<file path="src/rtl/rob_multiway.sv">
// rob_multiway: multi-lane reorder buffer. Dispatches up to WIDTH entries per
// cycle at the tail, marks entries complete by index, and retires up to WIDTH
// completed entries per cycle from the head in program order.
// Optional feature macro: ROB_FLUSH_EN adds a flush port that squashes every
// in-flight entry at the next edge.
module rob_multiway #(
  parameter int DEPTH = 32,
  parameter int WIDTH = 2,
  parameter int TAG_W = 7,
  localparam int IDX_W = $clog2(DEPTH)
) (
  input  logic                            clock,
  input  logic                            reset,
  input  logic [WIDTH-1:0]                disp_valid,
  input  logic [WIDTH-1:0][TAG_W:0]       disp_t,
  input  logic [WIDTH-1:0][TAG_W:0]       disp_t_old,
  output logic [WIDTH-1:0][IDX_W-1:0]     disp_idx,
  output logic [IDX_W:0]                  free_count,
  output logic                            disp_accept,
  input  logic [WIDTH-1:0]                cmpl_en,
  input  logic [WIDTH-1:0][IDX_W-1:0]     cmpl_idx,
  output logic [WIDTH-1:0]                retire_valid,
  output logic [WIDTH-1:0][TAG_W:0]       retire_t,
  output logic [WIDTH-1:0][TAG_W:0]       retire_t_old
`ifdef ROB_FLUSH_EN
  ,
  input  logic                            flush
`endif
);

  localparam logic [IDX_W:0] DEPTH_C = (IDX_W+1)'(DEPTH);

  logic [TAG_W:0]   t_q     [DEPTH];
  logic [TAG_W:0]   t_old_q [DEPTH];
  logic [DEPTH-1:0] cmpl_q, cmpl_d;
  logic [IDX_W-1:0] head_q, head_d, tail_q, tail_d;
  logic [IDX_W:0]   count_q, count_d, free_q, free_d;
  logic [IDX_W:0]   n_disp, n_ret;
  logic [IDX_W-1:0] ridx, coff;
  logic             chain, accept, flush_w;

`ifdef ROB_FLUSH_EN
  assign flush_w = flush;
`else
  assign flush_w = 1'b0;
`endif

  assign free_count  = free_q;
  assign disp_accept = accept;

  // Dispatch side: lane count, all-or-nothing acceptance and lane indices.
  always_comb begin
    n_disp = '0;
    for (int i = 0; i < WIDTH; i++) begin
      n_disp = n_disp + (IDX_W+1)'(disp_valid[i]);
      disp_idx[i] = tail_q + IDX_W'(i);
    end
    // Free space deliberately excludes this cycle's retires.
    accept = !flush_w && (n_disp <= free_q);
  end

  // Retire side: longest complete prefix starting at the head.
  always_comb begin
    chain        = 1'b1;
    n_ret        = '0;
    ridx         = '0;
    retire_valid = '0;
    retire_t     = '0;
    retire_t_old = '0;
    for (int k = 0; k < WIDTH; k++) begin
      ridx  = head_q + IDX_W'(k);
      chain = chain && ((IDX_W+1)'(k) < count_q) && cmpl_q[ridx];
      retire_valid[k] = chain;
      if (chain) begin
        retire_t[k]     = t_q[ridx];
        retire_t_old[k] = t_old_q[ridx];
      end
      n_ret = n_ret + (IDX_W+1)'(chain);
    end
  end

  // Next state of pointers, occupancy and complete bits.
  always_comb begin
    cmpl_d  = cmpl_q;
    coff    = '0;
    head_d  = head_q + n_ret[IDX_W-1:0];
    tail_d  = accept ? tail_q + n_disp[IDX_W-1:0] : tail_q;
    count_d = count_q + (accept ? n_disp : '0) - n_ret;
    if (!flush_w) begin
      for (int i = 0; i < WIDTH; i++) begin
        // Only entries between head and head+count are live.
        coff = cmpl_idx[i] - head_q;
        if (cmpl_en[i] && ({1'b0, coff} < count_q))
          cmpl_d[cmpl_idx[i]] = 1'b1;
      end
    end
    // Applied after completions so a colliding dispatch leaves the entry incomplete.
    for (int i = 0; i < WIDTH; i++) begin
      if (accept && disp_valid[i])
        cmpl_d[disp_idx[i]] = 1'b0;
    end
    if (flush_w) begin
      head_d  = '0;
      tail_d  = '0;
      count_d = '0;
      cmpl_d  = '0;
    end
    free_d = DEPTH_C - count_d;
  end

  // Control state registers.
  always_ff @(posedge clock) begin
    if (reset) begin
      head_q  <= '0;
      tail_q  <= '0;
      count_q <= '0;
      free_q  <= DEPTH_C;
      cmpl_q  <= '0;
    end else begin
      head_q  <= head_d;
      tail_q  <= tail_d;
      count_q <= count_d;
      free_q  <= free_d;
      cmpl_q  <= cmpl_d;
    end
  end

  // Tag storage, written only by accepted dispatch lanes.
  always_ff @(posedge clock) begin
    for (int i = 0; i < WIDTH; i++) begin
      if (accept && disp_valid[i]) begin
        t_q[disp_idx[i]]     <= disp_t[i];
        t_old_q[disp_idx[i]] <= disp_t_old[i];
      end
    end
  end

endmodule

</file>
<file path="config.mk">
export PLATFORM = ihp-sg13g2
export DESIGN_NAME = rob_multiway
export DESIGN_NICKNAME = d
export VERILOG_FILES = /design/src/rtl/rob_multiway.sv
export SDC_FILE = /design/constraint.sdc
export NUM_CORES = 1
export LEC_CHECK = 0
export BUFFER_PORTS_ARGS = -buffer_cell sg13g2_buf_2
export CORE_MARGIN = 24
export CORE_UTILIZATION = 40
export CTS_BUF_LIST = sg13g2_buf_4
export DETAILED_ROUTE_END_ITERATION = 8
export GPL_TIMING_DRIVEN = 0
export SLEW_MARGIN = 15
export SYNTH_ARGS = -nofsm -noshare
export SYNTH_HDL_FRONTEND = slang
export SYNTH_SLANG_ARGS = --single-unit
</file>
<file path="constraint.sdc">
create_clock -name clock -period 2.6 [get_ports clock]
set_input_delay 0.52 -clock clock [delete_from_list [all_inputs] [get_ports clock]]
set_output_delay 0.52 -clock clock [all_outputs]
set_load 0.02 [all_outputs]
</file>
# Yosys cells after proc, flatten, opt, wreduce, memory -nomap -nowiden

Memories as Yosys holds them, arrays and structs flattened. A register that Yosys moved wholly into a read port is not among the register bits.
Cells that the tools add are included.

Memories: 2
Flip-flop bits (word level): 54
Output and inout port bits: 51
Bits in writable memories: 512

Reduce and logical (&&, ||, !) cells: 11
Add/subtract/negate cells: 11
Bitwise operators: 6
Magnitude comparators: 15
Multiplexer cells: 27

Memory list:

| memory  | words | width | read ports | clocked after memory_dff | wr ports | RTL line | source |
|---|---|---|---|---|---|---|---|
| t_old_q | 32    | 8     | 2          | 1                        | 2        | 34       | `logic [TAG_W:0] t_old_q [DEPTH];` |
| t_q     | 32    | 8     | 2          | 1                        | 2        | 33       | `logic [TAG_W:0] t_q [DEPTH];` |

Operators by type and width:

| kind                                                              | count |
|---|---|
| 2-to-1 mux 32 bit                                                 | 4 |
| AND 32 bit                                                        | 2 |
| NOT 32 bit                                                        | 2 |
| bitwise OR 32 bit                                                 | 2 |
| < comparator 5 x 6 -> 1 bit, second input constant                | 6 |
| 2-to-1 mux 8 bit                                                  | 4 |
| demux 1 bit (select 5 bit)                                        | 4 |
| greater-or-equal comparator 5 x 1 -> 1 bit, second input constant | 4 |
| < comparator 1 x 6 -> 1 bit, first input constant                 | 2 |
| < comparator 5 x 6 -> 1 bit                                       | 2 |
| logical AND 1 bit                                                 | 11 |
| adder 5 x 1 -> 5 bit, second input constant                       | 2 |
| adder 5 x 2 -> 5 bit                                              | 2 |
| binary-select mux 1 bit (select 5 bit)                            | 2 |
| 2-to-1 mux 1 bit                                                  | 10 |
| 2-to-1 mux 5 bit                                                  | 2 |
| subtractor 5 bit                                                  | 2 |
| adder 6 x 2 -> 6 bit                                              | 1 |
| <= comparator 2 x 6 -> 1 bit                                      | 1 |
| subtractor 6 x 2 -> 6 bit                                         | 1 |
| subtractor 6 bit, first input constant                            | 1 |
| adder 1 x 1 -> 2 bit                                              | 2 |
| 2-to-1 mux 2 bit                                                  | 1 |

# Depth between registers and ports, before layout

Gate-level depths: netlist of run 1.

Word-level depth: 12
Gate-level depth with buffers: 19
Depth with buffers taken out: 12

# Least setup slack after synthesis of run 1

Ideal clock, no wire load.

Path type: reg2out
From: register head_q[1]
To: output port retire_t[14] (netlist bit)
Arrival: 1,859 ps
Setup slack: 221 ps
Buffers on the path: 7
Stages on the path, launching flop included: 12
Cell sequence: dfrbpq_1 > buf_16 > buf_16 > buf_8 > buf_4 > buf_2 > buf_2 > buf_1 > mux4_1 > mux4_1 > nor2_1 > nor3_1

RTL lines:

| element                | RTL line | source |
|---|---|---|
| from (decl)            | 36       | `logic [IDX_W-1:0] head_q, head_d, tail_q, tail_d;` |
| from (signal assigned) | 114      | `head_q <= '0;` |
| from (signal assigned) | 120      | `head_q <= head_d;` |
| to (decl)              | 23       | `output logic [WIDTH-1:0][TAG_W:0] retire_t,` |

==> reports/qor.csv, run 1 <==
metric,value,unit
track_usage,0.162,
core,159000,um2
slew_viol_final,0,
finalCriticalPeriod,3.16,ns
first_iter_violations,4972,
antenna_found_initial,1,
io_buffers,54,
total_leakage_power,5510,nW
ir_drop,10.4,mV
crit_fanout,8,
grt_pass1_wl,342000,um
die_area,202000,um2
status,"complete, but fails checks",
synth-seq-area-share,0.430,
cts-htree-levels,4,
fin_ws,-0.557,ns
power_density,308,nW/um2
start_util,0.405,
synth-seq-cells,565,
wl,262000,um
critical_path_class,flop to primary output,
grt_pass1_vias,34400,
grt_max_degree,17,
synth_warnings,1,
vias,37400,
synthesis.area,64400,um2
synth_cell_types,39,
fin_crit_sh,1.21,
firstDrtPassIters,5,
clock_skew,0.0378,ns
relSlewSlack,0.819,
synthCells,3779,
fillers,9037,
clk_transition_reported_paths,0.05,ns
path_cells,"buf_8, inv_4, buf_1, buf_4, buf_1, buf_4, mux4_1, nand2_2, a21oi_2, buf_8",
cts.sinks,565,
fmax,317,MHz
endpoint_kind,primary output,
startpoint_type,flop,
cts_buffers,120,
layout-drive-gt1-share,0.140,
grt_setup_unrepaired,yes,
layout_commonest_cell,nand2_1,
violations,"max-fanout violations, negative setup slack",
cts_max_path_buffers,3,
gr-total-overflow,0,
min_path_type,input pin to flop,
post_drt_wl_per_cell,52.1,um
cts_tree,done,
fin_nets,5009,
die_y,449,um
total_power,24.4,mW
max-cap-violations,0,
placedCellCount,4774,
drt.antenna.violating_nets,0,
cts_root_buf,buf_4,
mostFrequentLayoutCells,"956 x nand2_1, 565 x tiehi, 563 x dfrbpq_1, 553 x buf_1, 437 x a22oi_1",
die-width,449,um
worst_slew_pin_slew,0.455,ns
viasPerCell,7.42,
final-hold-violation-count,0,
hpwlAfterDp,215000,um
area_growth,22.6,%
crit_arrival,2.64,ns
cpPeakStageDelay,0.33,ns
crit_required,2.08,ns
globalplace.congestion,0.646,
syn_area_per_cell,17.0,um2
fin_cells,5035,
fp-row-count,105,
ioPinCount,99,
clk_latency,0.59,ns
reg2reg_slack,0.01,ns
setup_violations,33,
slowest_stage,mux4_1,
taps,0,
drc,0,
drv_fanout,1,
==> synthesized netlist by cell type, drive strengths merged <==
library cell,instances,share of area
or4,3,0.00068
mux2,62,0.018
a21o,5,0.00099
nand3b,4,0.00079
nand2b,28,0.0040
a221oi,49,0.011
nor2b,110,0.015
and2,13,0.0018
a21oi,171,0.024
xnor2,37,0.0083
nand3,19,0.0027
nand4,4,0.00068
mux4,277,0.16
nand2,985,0.11
buf,520,0.069
o21ai,154,0.022
a22oi,437,0.074
nor2,183,0.021
or3,6,0.0012
nor3,38,0.0056
tiehi,1,0.00011
or2,18,0.0025
xor2,9,0.0020
inv,42,0.0038
dfrbpq,565,0.43
nor4,37,0.0066
and4,2,0.00045
==> worst max-delay path, delay by kind of cell (launching register included) <==
kind / cells / cell delay [ns]
compound gates: 1 / 0.14
buf+inv: 7 / 1.35
flops: 1 / 0.19
mux: 1 / 0.33
simple gates: 1 / 0.07
==> power by group <==
part           switching (mW)  internal [mW]  total [mW]
Combinational            2.77           2.22        4.99
Sequential              0.975           14.0        15.0
Clock                    2.47           1.91        4.38
Total                    6.21           18.1        24.4
==> registers in the layout, summed over array words and instances, names as in the netlist <==
name        flops
t_q           256
t_old_q       256
free_count      5
count_q         6
tail_q          5
cmpl_q         32
head_q          5
==> layer usage <==
layer | wire, um | track usage | vias up | share of wire
Metal5 | 8600 | 0.0171 | - | 0.033
Metal4 | 39100 | 0.0435 | 403 | 0.15
Metal3 | 118000 | 0.269 | 3272 | 0.45
Metal2 | 96300 | 0.328 | 17600 | 0.37
Metal1 | - | - | 16100 | -
==> stage by stage <==
stage / utilization / hold slack (ns) / cell area, um2 / TNS, ns / setup slack (ns)
6_report: 0.496 / 0.204 / 79000 / -15.82 / -0.557
3_5_place_dp: 0.450 / 0.278 / 71700 / -188.50 / -3.26
4_1_cts: 0.490 / 0.178 / 78100 / -19.84 / -0.683
5_1_grt: 0.496 / 0.146 / 79000 / -21.41 / -0.696
2_1_floorplan: - / 0.264 / 68500 / 0 / 0.221
3_3_place_gp: 0.433 / 0.274 / 69000 / -40.83 / -1.58
==> timing repair <==
item / in CTS / in global routing
setup buffers: 49 / 24
hold buffers: 0 / 0
endpoints found under the setup margin: 328 / 352
pin swaps: 26 / 42
resized for setup: 550 / 126
cloned: 0 / 0
hold endpoints to repair: 0 / 0
==> path summary, 6_finish.rpt <==
path | startpoint | endpoint | cells after the start
max | head_q[3] | retire_t[6] | 10
min | disp_t_old[15] | t_old_q[1][7] | 3
max reg2reg | head_q[1] | free_count[5] | 19
min reg2reg | t_old_q[9][4] | t_old_q[9][4] | 2
==> cell type report <==
type / instances / area, um2 / share of cell area
diodes: 1 / 5.44 / 0.0000689
plain buffers: 513 / 5550 / 0.0702
clock buffers: 129 / 1870 / 0.0237
clock inverters: 66 / 396 / 0.00501
inverters: 42 / 250 / 0.00317
multi-input cells: 2651 / 32400 / 0.410
flip-flops and latches: 565 / 27700 / 0.351
tie cells: 565 / 4100 / 0.0519
repair buffers: 503 / 6720 / 0.0851
==> logic make-up (layout without fill, tap and decap cells) <==
logic type | count (synthesis) | in the layout | synth area share
simple gates | 1450 | 1450 | 0.174
flops | 565 | 565 | 0.430
xor+xnor | 46 | 46 | 0.0104
compound gates | 816 | 816 | 0.132
other cells | 1 | 566 | 0.000113
buf+inv | 562 | 1253 | 0.0727
mux | 339 | 339 | 0.181
Power figures use the tool's default switching activity.
==> run 2, diff against run 1 <==
--- a/config.mk
+++ b/config.mk
@@ -11,6 +11,7 @@
 export CTS_BUF_LIST = sg13g2_buf_4
 export DETAILED_ROUTE_END_ITERATION = 8
 export GPL_TIMING_DRIVEN = 0
+export RECOVER_POWER = 25
 export SLEW_MARGIN = 15
 export SYNTH_ARGS = -nofsm -noshare
 export SYNTH_HDL_FRONTEND = slang
==> run 2 against run 1 <==
Compared with the run above: the run still ends with max-fanout violations, negative setup slack unresolved; cell count unchanged; power about the same; largest power group unchanged; critical endpoint is now retire_t_old[6]; maximum frequency fell by 0.41%; first-iteration DRC count down 2.8%; critical path depth is the same; critical path type unchanged; highest routed layer unchanged.
==> reports/qor.csv, run 2 (same netlist as run 1, synthesis figures left out) <==
metric,value,unit,change
first_iter_violations,4834,,-2.8%
cts.sinks,565,,unchanged
die_y,449,um,unchanged
fin_ws,-0.570,ns,-0.0131 ns
drv_fanout,1,,unchanged
cts_buffers,120,,unchanged
utilization,0.495,,-0.000672
timing.setup.tns,-60.25,ns,-44.43 ns
max-cap-violations,0,,unchanged
hold_path_startpoint,disp_t_old[15],,
core,159000,um2,unchanged
finalCriticalPeriod,3.17,ns,+0.0131 ns
cpPeakStageDelay,0.29,ns,-0.04 ns
fillers,9066,,+0.32%
min_path_type,input pin to flop,,
endpoint_kind,primary output,,
use_metal4,0.0435,,unchanged
fin_cells,5035,,unchanged
ioPinCount,99,,unchanged
slowest_stage,buf_1,,
total_leakage_power,5510,nW,about the same
fin_crit_sh,1.22,,+0.00502
critical_path_class,flop to primary output,,
cts_root_buf,buf_4,,
area_growth,22.4,%,
cts-htree-levels,4,,unchanged
grt_pass1_vias,34400,,unchanged
grt_setup_unrepaired,yes,,
wl,262000,um,about the same
gr-total-overflow,0,,unchanged
startpoint_type,flop,,
violations,"max-fanout violations, negative setup slack",,
power_density,309,nW/um2,about the same
cp-startpoint,head_q[3],,
io_buffers,54,,unchanged
clk_transition_reported_paths,0.05,ns,about the same
worst_slew_pin_slew,0.465,ns,+0.0100 ns
crit_arrival,2.65,ns,about the same
mostFrequentLayoutCells,"957 x nand2_1, 600 x buf_1, 565 x tiehi, 564 x dfrbpq_1, 437 x a22oi_1",,
track_usage,0.162,,unchanged
final-hold-violation-count,0,,unchanged
crit_required,2.08,ns,about the same
globalplace.congestion,0.646,,unchanged
reg2reg_from,count_q[0],,
placedCellCount,4774,,unchanged
ir_drop,10.4,mV,-0.17%
slew_viol_final,0,,unchanged
firstDrtPassIters,5,,unchanged
clk_latency,0.58,ns,about the same
regArea,27700,um2,about the same
grt.busiest_layer,Metal2,,
multiInputGateArea,32400,um2,about the same
relSlewSlack,0.815,,-0.00399
setup_violations,338,,+920%
drt.antenna.violating_nets,0,,unchanged
viasPerCell,7.42,,about the same
path_cells,"buf_8, inv_4, buf_1, buf_4, buf_1, buf_4, mux4_1, nand2_2, a21oi_2, buf_8",,
use_metal3,0.269,,unchanged
die_area,202000,um2,unchanged
antenna_found_initial,1,,unchanged
die-width,449,um,unchanged
drc,0,,unchanged
hold_ws,0.201,ns,-0.00281 ns
clock_skew,0.0316,ns,-0.00627 ns
fp-row-count,105,,unchanged
holdBufCountCts,0,,unchanged
start_util,0.405,,unchanged
cts_tree,done,,
crit_fanout,8,,unchanged
layout-drive-gt1-share,0.130,,-0.0103
grt_max_degree,17,,unchanged
cts_max_path_buffers,3,,unchanged
status,"complete, but fails checks",,
use_metal2,0.328,,unchanged
taps,0,,unchanged
grt_pass1_wl,342000,um,unchanged
vias,37300,,-0.099%
layout_commonest_cell,nand2_1,,
hpwlAfterDp,215000,um,unchanged
fin_nets,5009,,unchanged
post_drt_wl_per_cell,52.1,um,about the same
fmax,315,MHz,-0.41%
==> run 2: power breakdown <==
group	switching [mW]	internal, mW
combinational	2.77	2.20
sequential	0.977	14.0
clock	2.47	1.91
==> run 2: what timing repair did <==
action / in CTS / in global routing
pin swaps: 26 / 42
setup buffers: 49 / 24
resized for setup: 550 / 126
endpoints found under the setup margin: 328 / 352
==> run 2: layout make-up <==
class,count,area share
antenna,1,0.0000690
buffer,513,0.0696
inverter,42,0.00313
clock inverter,66,0.00502
timing repair buffer,503,0.0847
sequential,565,0.351
multi-input combinational,2651,0.411
clock buffer,129,0.0237
tie,565,0.0520
==> run 2: worst paths after layout <==
check	end	slack (ns)	cells past startpoint
max	retire_t_old[6]	-0.57	10
min	t_old_q[1][7]	0.20	3
max reg2reg	t_old_q[14][4]	-0.33	17
min reg2reg	t_old_q[9][4]	0.30	2
==> run 2: metrics by stage <==
stage / worst slack [ns] / instance area, um2 / power [mW]
final: -0.570 / 78900 / 24.3
after global placement: -1.58 / 69000 / 19.4
after floorplan: 0.221 / 68500 / 17.9
after global routing: -0.696 / 78900 / 24.9
after CTS: -0.683 / 78100 / 23.9
after detailed placement: -3.26 / 71700 / 19.7
==> run 2: worst max-delay path: cells and delay by family (launching register included) <==
family | cells | cell delay, ns
AND/OR/NAND/NOR | 1 | 0.07
multiplexers | 1 | 0.20
flip-flops | 1 | 0.19
buffers and inverters | 7 | 1.41
AO/OA/AOI/OAI | 1 | 0.20
==> run 2: layer usage <==
metal / vias to the layer above / wire length [um]
Metal5: - / 8580
Metal4: 406 / 39300
Metal3: 3304 / 118000
Metal2: 17600 / 96100
Metal1: 16100 / -
==> run 3, diff against run 2 <==
==> constraint.sdc (replaced) <==
create_clock -name clock -period 2.6 [get_ports clock]
set_input_delay 0.26 -clock clock [delete_from_list [all_inputs] [get_ports clock]]
set_output_delay 0.26 -clock clock [all_outputs]
set_load 0.02 [all_outputs]
==> run 3 against run 2 <==
Compared with the run above: power up 0.13%; core utilization up 0.60 points; clock power about the same; sequential cell count unchanged; critical path depth up 3; sequential power about the same; largest cell class unchanged; register-to-register slack better by 0.03 ns; routed wire length up 0.32%; the flow still finishes with violations (max-fanout violations, negative setup slack); worst setup slack better by 0.20 ns; global-route usage about the same; critical endpoint is now retire_t_old[14].
==> reports/qor.csv, run 3 (same netlist as run 1, synthesis figures left out) <==
metric,value,unit,change
endpoint_kind,primary output,,
grt_max_degree,17,,unchanged
total_leakage_power,5480,nW,-0.56%
cts.sinks,565,,unchanged
setup_violations,286,,-15%
grt_pass1_vias,34400,,+0.16%
min_path_type,input pin to flop,,
slew_viol_final,0,,unchanged
io_buffers,54,,unchanged
layout-drive-gt1-share,0.135,,+0.00517
ioPinCount,99,,unchanged
layout_commonest_cell,nand2_1,,
firstDrtPassIters,6,,+1
diodes,0,,-1
wl,263000,um,+0.32%
crit_arrival,2.71,ns,+0.06 ns
mostFrequentLayoutCells,"954 x nand2_1, 584 x buf_1, 565 x tiehi, 564 x dfrbpq_1, 437 x a22oi_1",,
crit_path_frequent_cell,buf_4,,
fmax,337,MHz,+6.7%
preCtsSetupSlack,-3.00,ns,+0.260 ns
cts-htree-levels,4,,unchanged
fin_cells,5071,,+0.71%
status,"complete, but fails checks",,
taps,0,,unchanged
worst-path-buf-inv,9,,+2
die_y,449,um,unchanged
cpPeakStageDelay,0.23,ns,-0.06 ns
cp_top_family,buffers and inverters,,
ir_drop,7.58,mV,-27%
vias,37700,,+0.90%
first_iter_violations,4996,,+3.4%
slowest_stage,buf_4,,
gr-total-overflow,0,,unchanged
fin_crit_sh,1.14,,-0.0768
placedCellCount,4774,,unchanged
grt_pass1_wl,342000,um,about the same
clk_latency,0.59,ns,about the same
max-cap-violations,0,,unchanged
fin_nets,5046,,+0.74%
cts_buffers,120,,unchanged
globalplace.congestion,0.646,,unchanged
finalCriticalPeriod,2.97,ns,-0.200 ns
drv_fanout,1,,unchanged
total_power,24.4,mW,+0.13%
startpoint_type,flop,,
antenna_found_initial,0,,-1
die-width,449,um,unchanged
cts_root_buf,buf_4,,
crit_fanout,8,,unchanged
worst_slew_pin_slew,0.458,ns,-0.00639 ns
power_density,305,nW/um2,-1.1%
cts_tree,done,,
clock_skew,0.0353,ns,+0.00371 ns
fp-row-count,105,,unchanged
hpwlAfterDp,215000,um,unchanged
grt_setup_unrepaired,yes,,
utilization,0.501,,+0.00605
path_cells,"buf_4, buf_8, buf_4, nand3_1, xnor2_1, buf_2, buf_2, buf_4, buf_2, buf_4, nand2_1, a21oi_2, buf_8",,
start_util,0.405,,unchanged
fin_ws,-0.370,ns,+0.200 ns
final-hold-violation-count,0,,unchanged
track_usage,0.162,,about the same
clk_transition_reported_paths,0.05,ns,about the same
core,159000,um2,unchanged
post_drt_wl_per_cell,51.9,um,-0.40%
drc,0,,unchanged
cts_max_path_buffers,3,,unchanged
violations,"max-fanout violations, negative setup slack",,
critical_path_class,flop to primary output,,
relSlewSlack,0.817,,+0.00255
crit_required,2.34,ns,+0.26 ns
viasPerCell,7.43,,+0.18%
die_area,202000,um2,unchanged
drt.antenna.violating_nets,0,,unchanged
area_growth,23.9,%,
-- run 3: changes by cell type in the layout (fill, tap and decap cells not counted), moves of 2 or more --
| cell | before | now |
|---|---|---|
| buf_8 | 122 | 117 |
| dlygate4sd3_1 | 0 | 27 |
| buf_2 | 177 | 200 |
| buf_1 | 600 | 584 |
| nand2_1 | 957 | 954 |
| nand2_2 | 28 | 31 |
| buf_16 | 53 | 66 |
| buf_4 | 193 | 188 |
| nor4_1 | 34 | 32 |
| nor4_2 | 3 | 5 |
-- run 3: area by class of cell --
type,instances,area [um2]
plain buffers,514,5600
inverters,42,247
clock inverters,66,396
fillers,8989,79400
clock buffers,129,1870
repair buffers,539,7500
flip-flops and latches,565,27700
multi-input cells,2651,32400
tie cells,565,4100
-- run 3: metrics by stage --
stage	area, um2	hold slack [ns]	setup TNS, ns
after global routing	79800	0.00226	-77.86
after floorplan	68500	0.264	0
after detailed placement	71700	0.278	-119.00
final	79800	0.0611	-36.01
after global placement	69000	0.274	-32.13
after CTS	78200	0.000832	-11.35
-- run 3: path summary, 6_finish.rpt --
check,depth (start not counted),end,slack [ns],start
setup reg to reg,17,t_old_q[14][4],-0.30,count_q[0]
hold reg to reg,2,t_q[29][5],0.30,t_q[29][5]
hold / removal,3,t_old_q[31][0],0.06,disp_t_old[8]
setup / recovery,13,retire_t_old[14],-0.37,head_q[0]
-- run 3: routing by layer --
metal	wire length (um)	vias to the layer above	GRT usage
Metal2	94300	17700	0.327
Metal4	41500	418	0.0436
Metal5	9180	-	0.0168
Metal3	118000	3404	0.269
Metal1	-	16100	-
-- run 3: where the power goes --
| group | internal (mW) | switching [mW] |
|---|---|---|
| combinational | 2.22 | 2.79 |
| clock | 1.91 | 2.46 |
| sequential | 14.0 | 0.979 |
| total | 18.1 | 6.23 |
-- run 3: repair_timing --
action / 4_1_cts / 5_1_grt
setup endpoints to repair: 328 / 352
hold buffers: 17 / 10
gates resized for setup: 539 / 164
gates cloned: 0 / 0
setup buffers: 48 / 34
hold endpoints to repair: 22 / 18
pin swaps: 27 / 46
-- run 3: worst min-delay path: stages --
cell and delay [ns]:
buf_1 0.13, a22oi_1 0.12, nand2_1 0.09
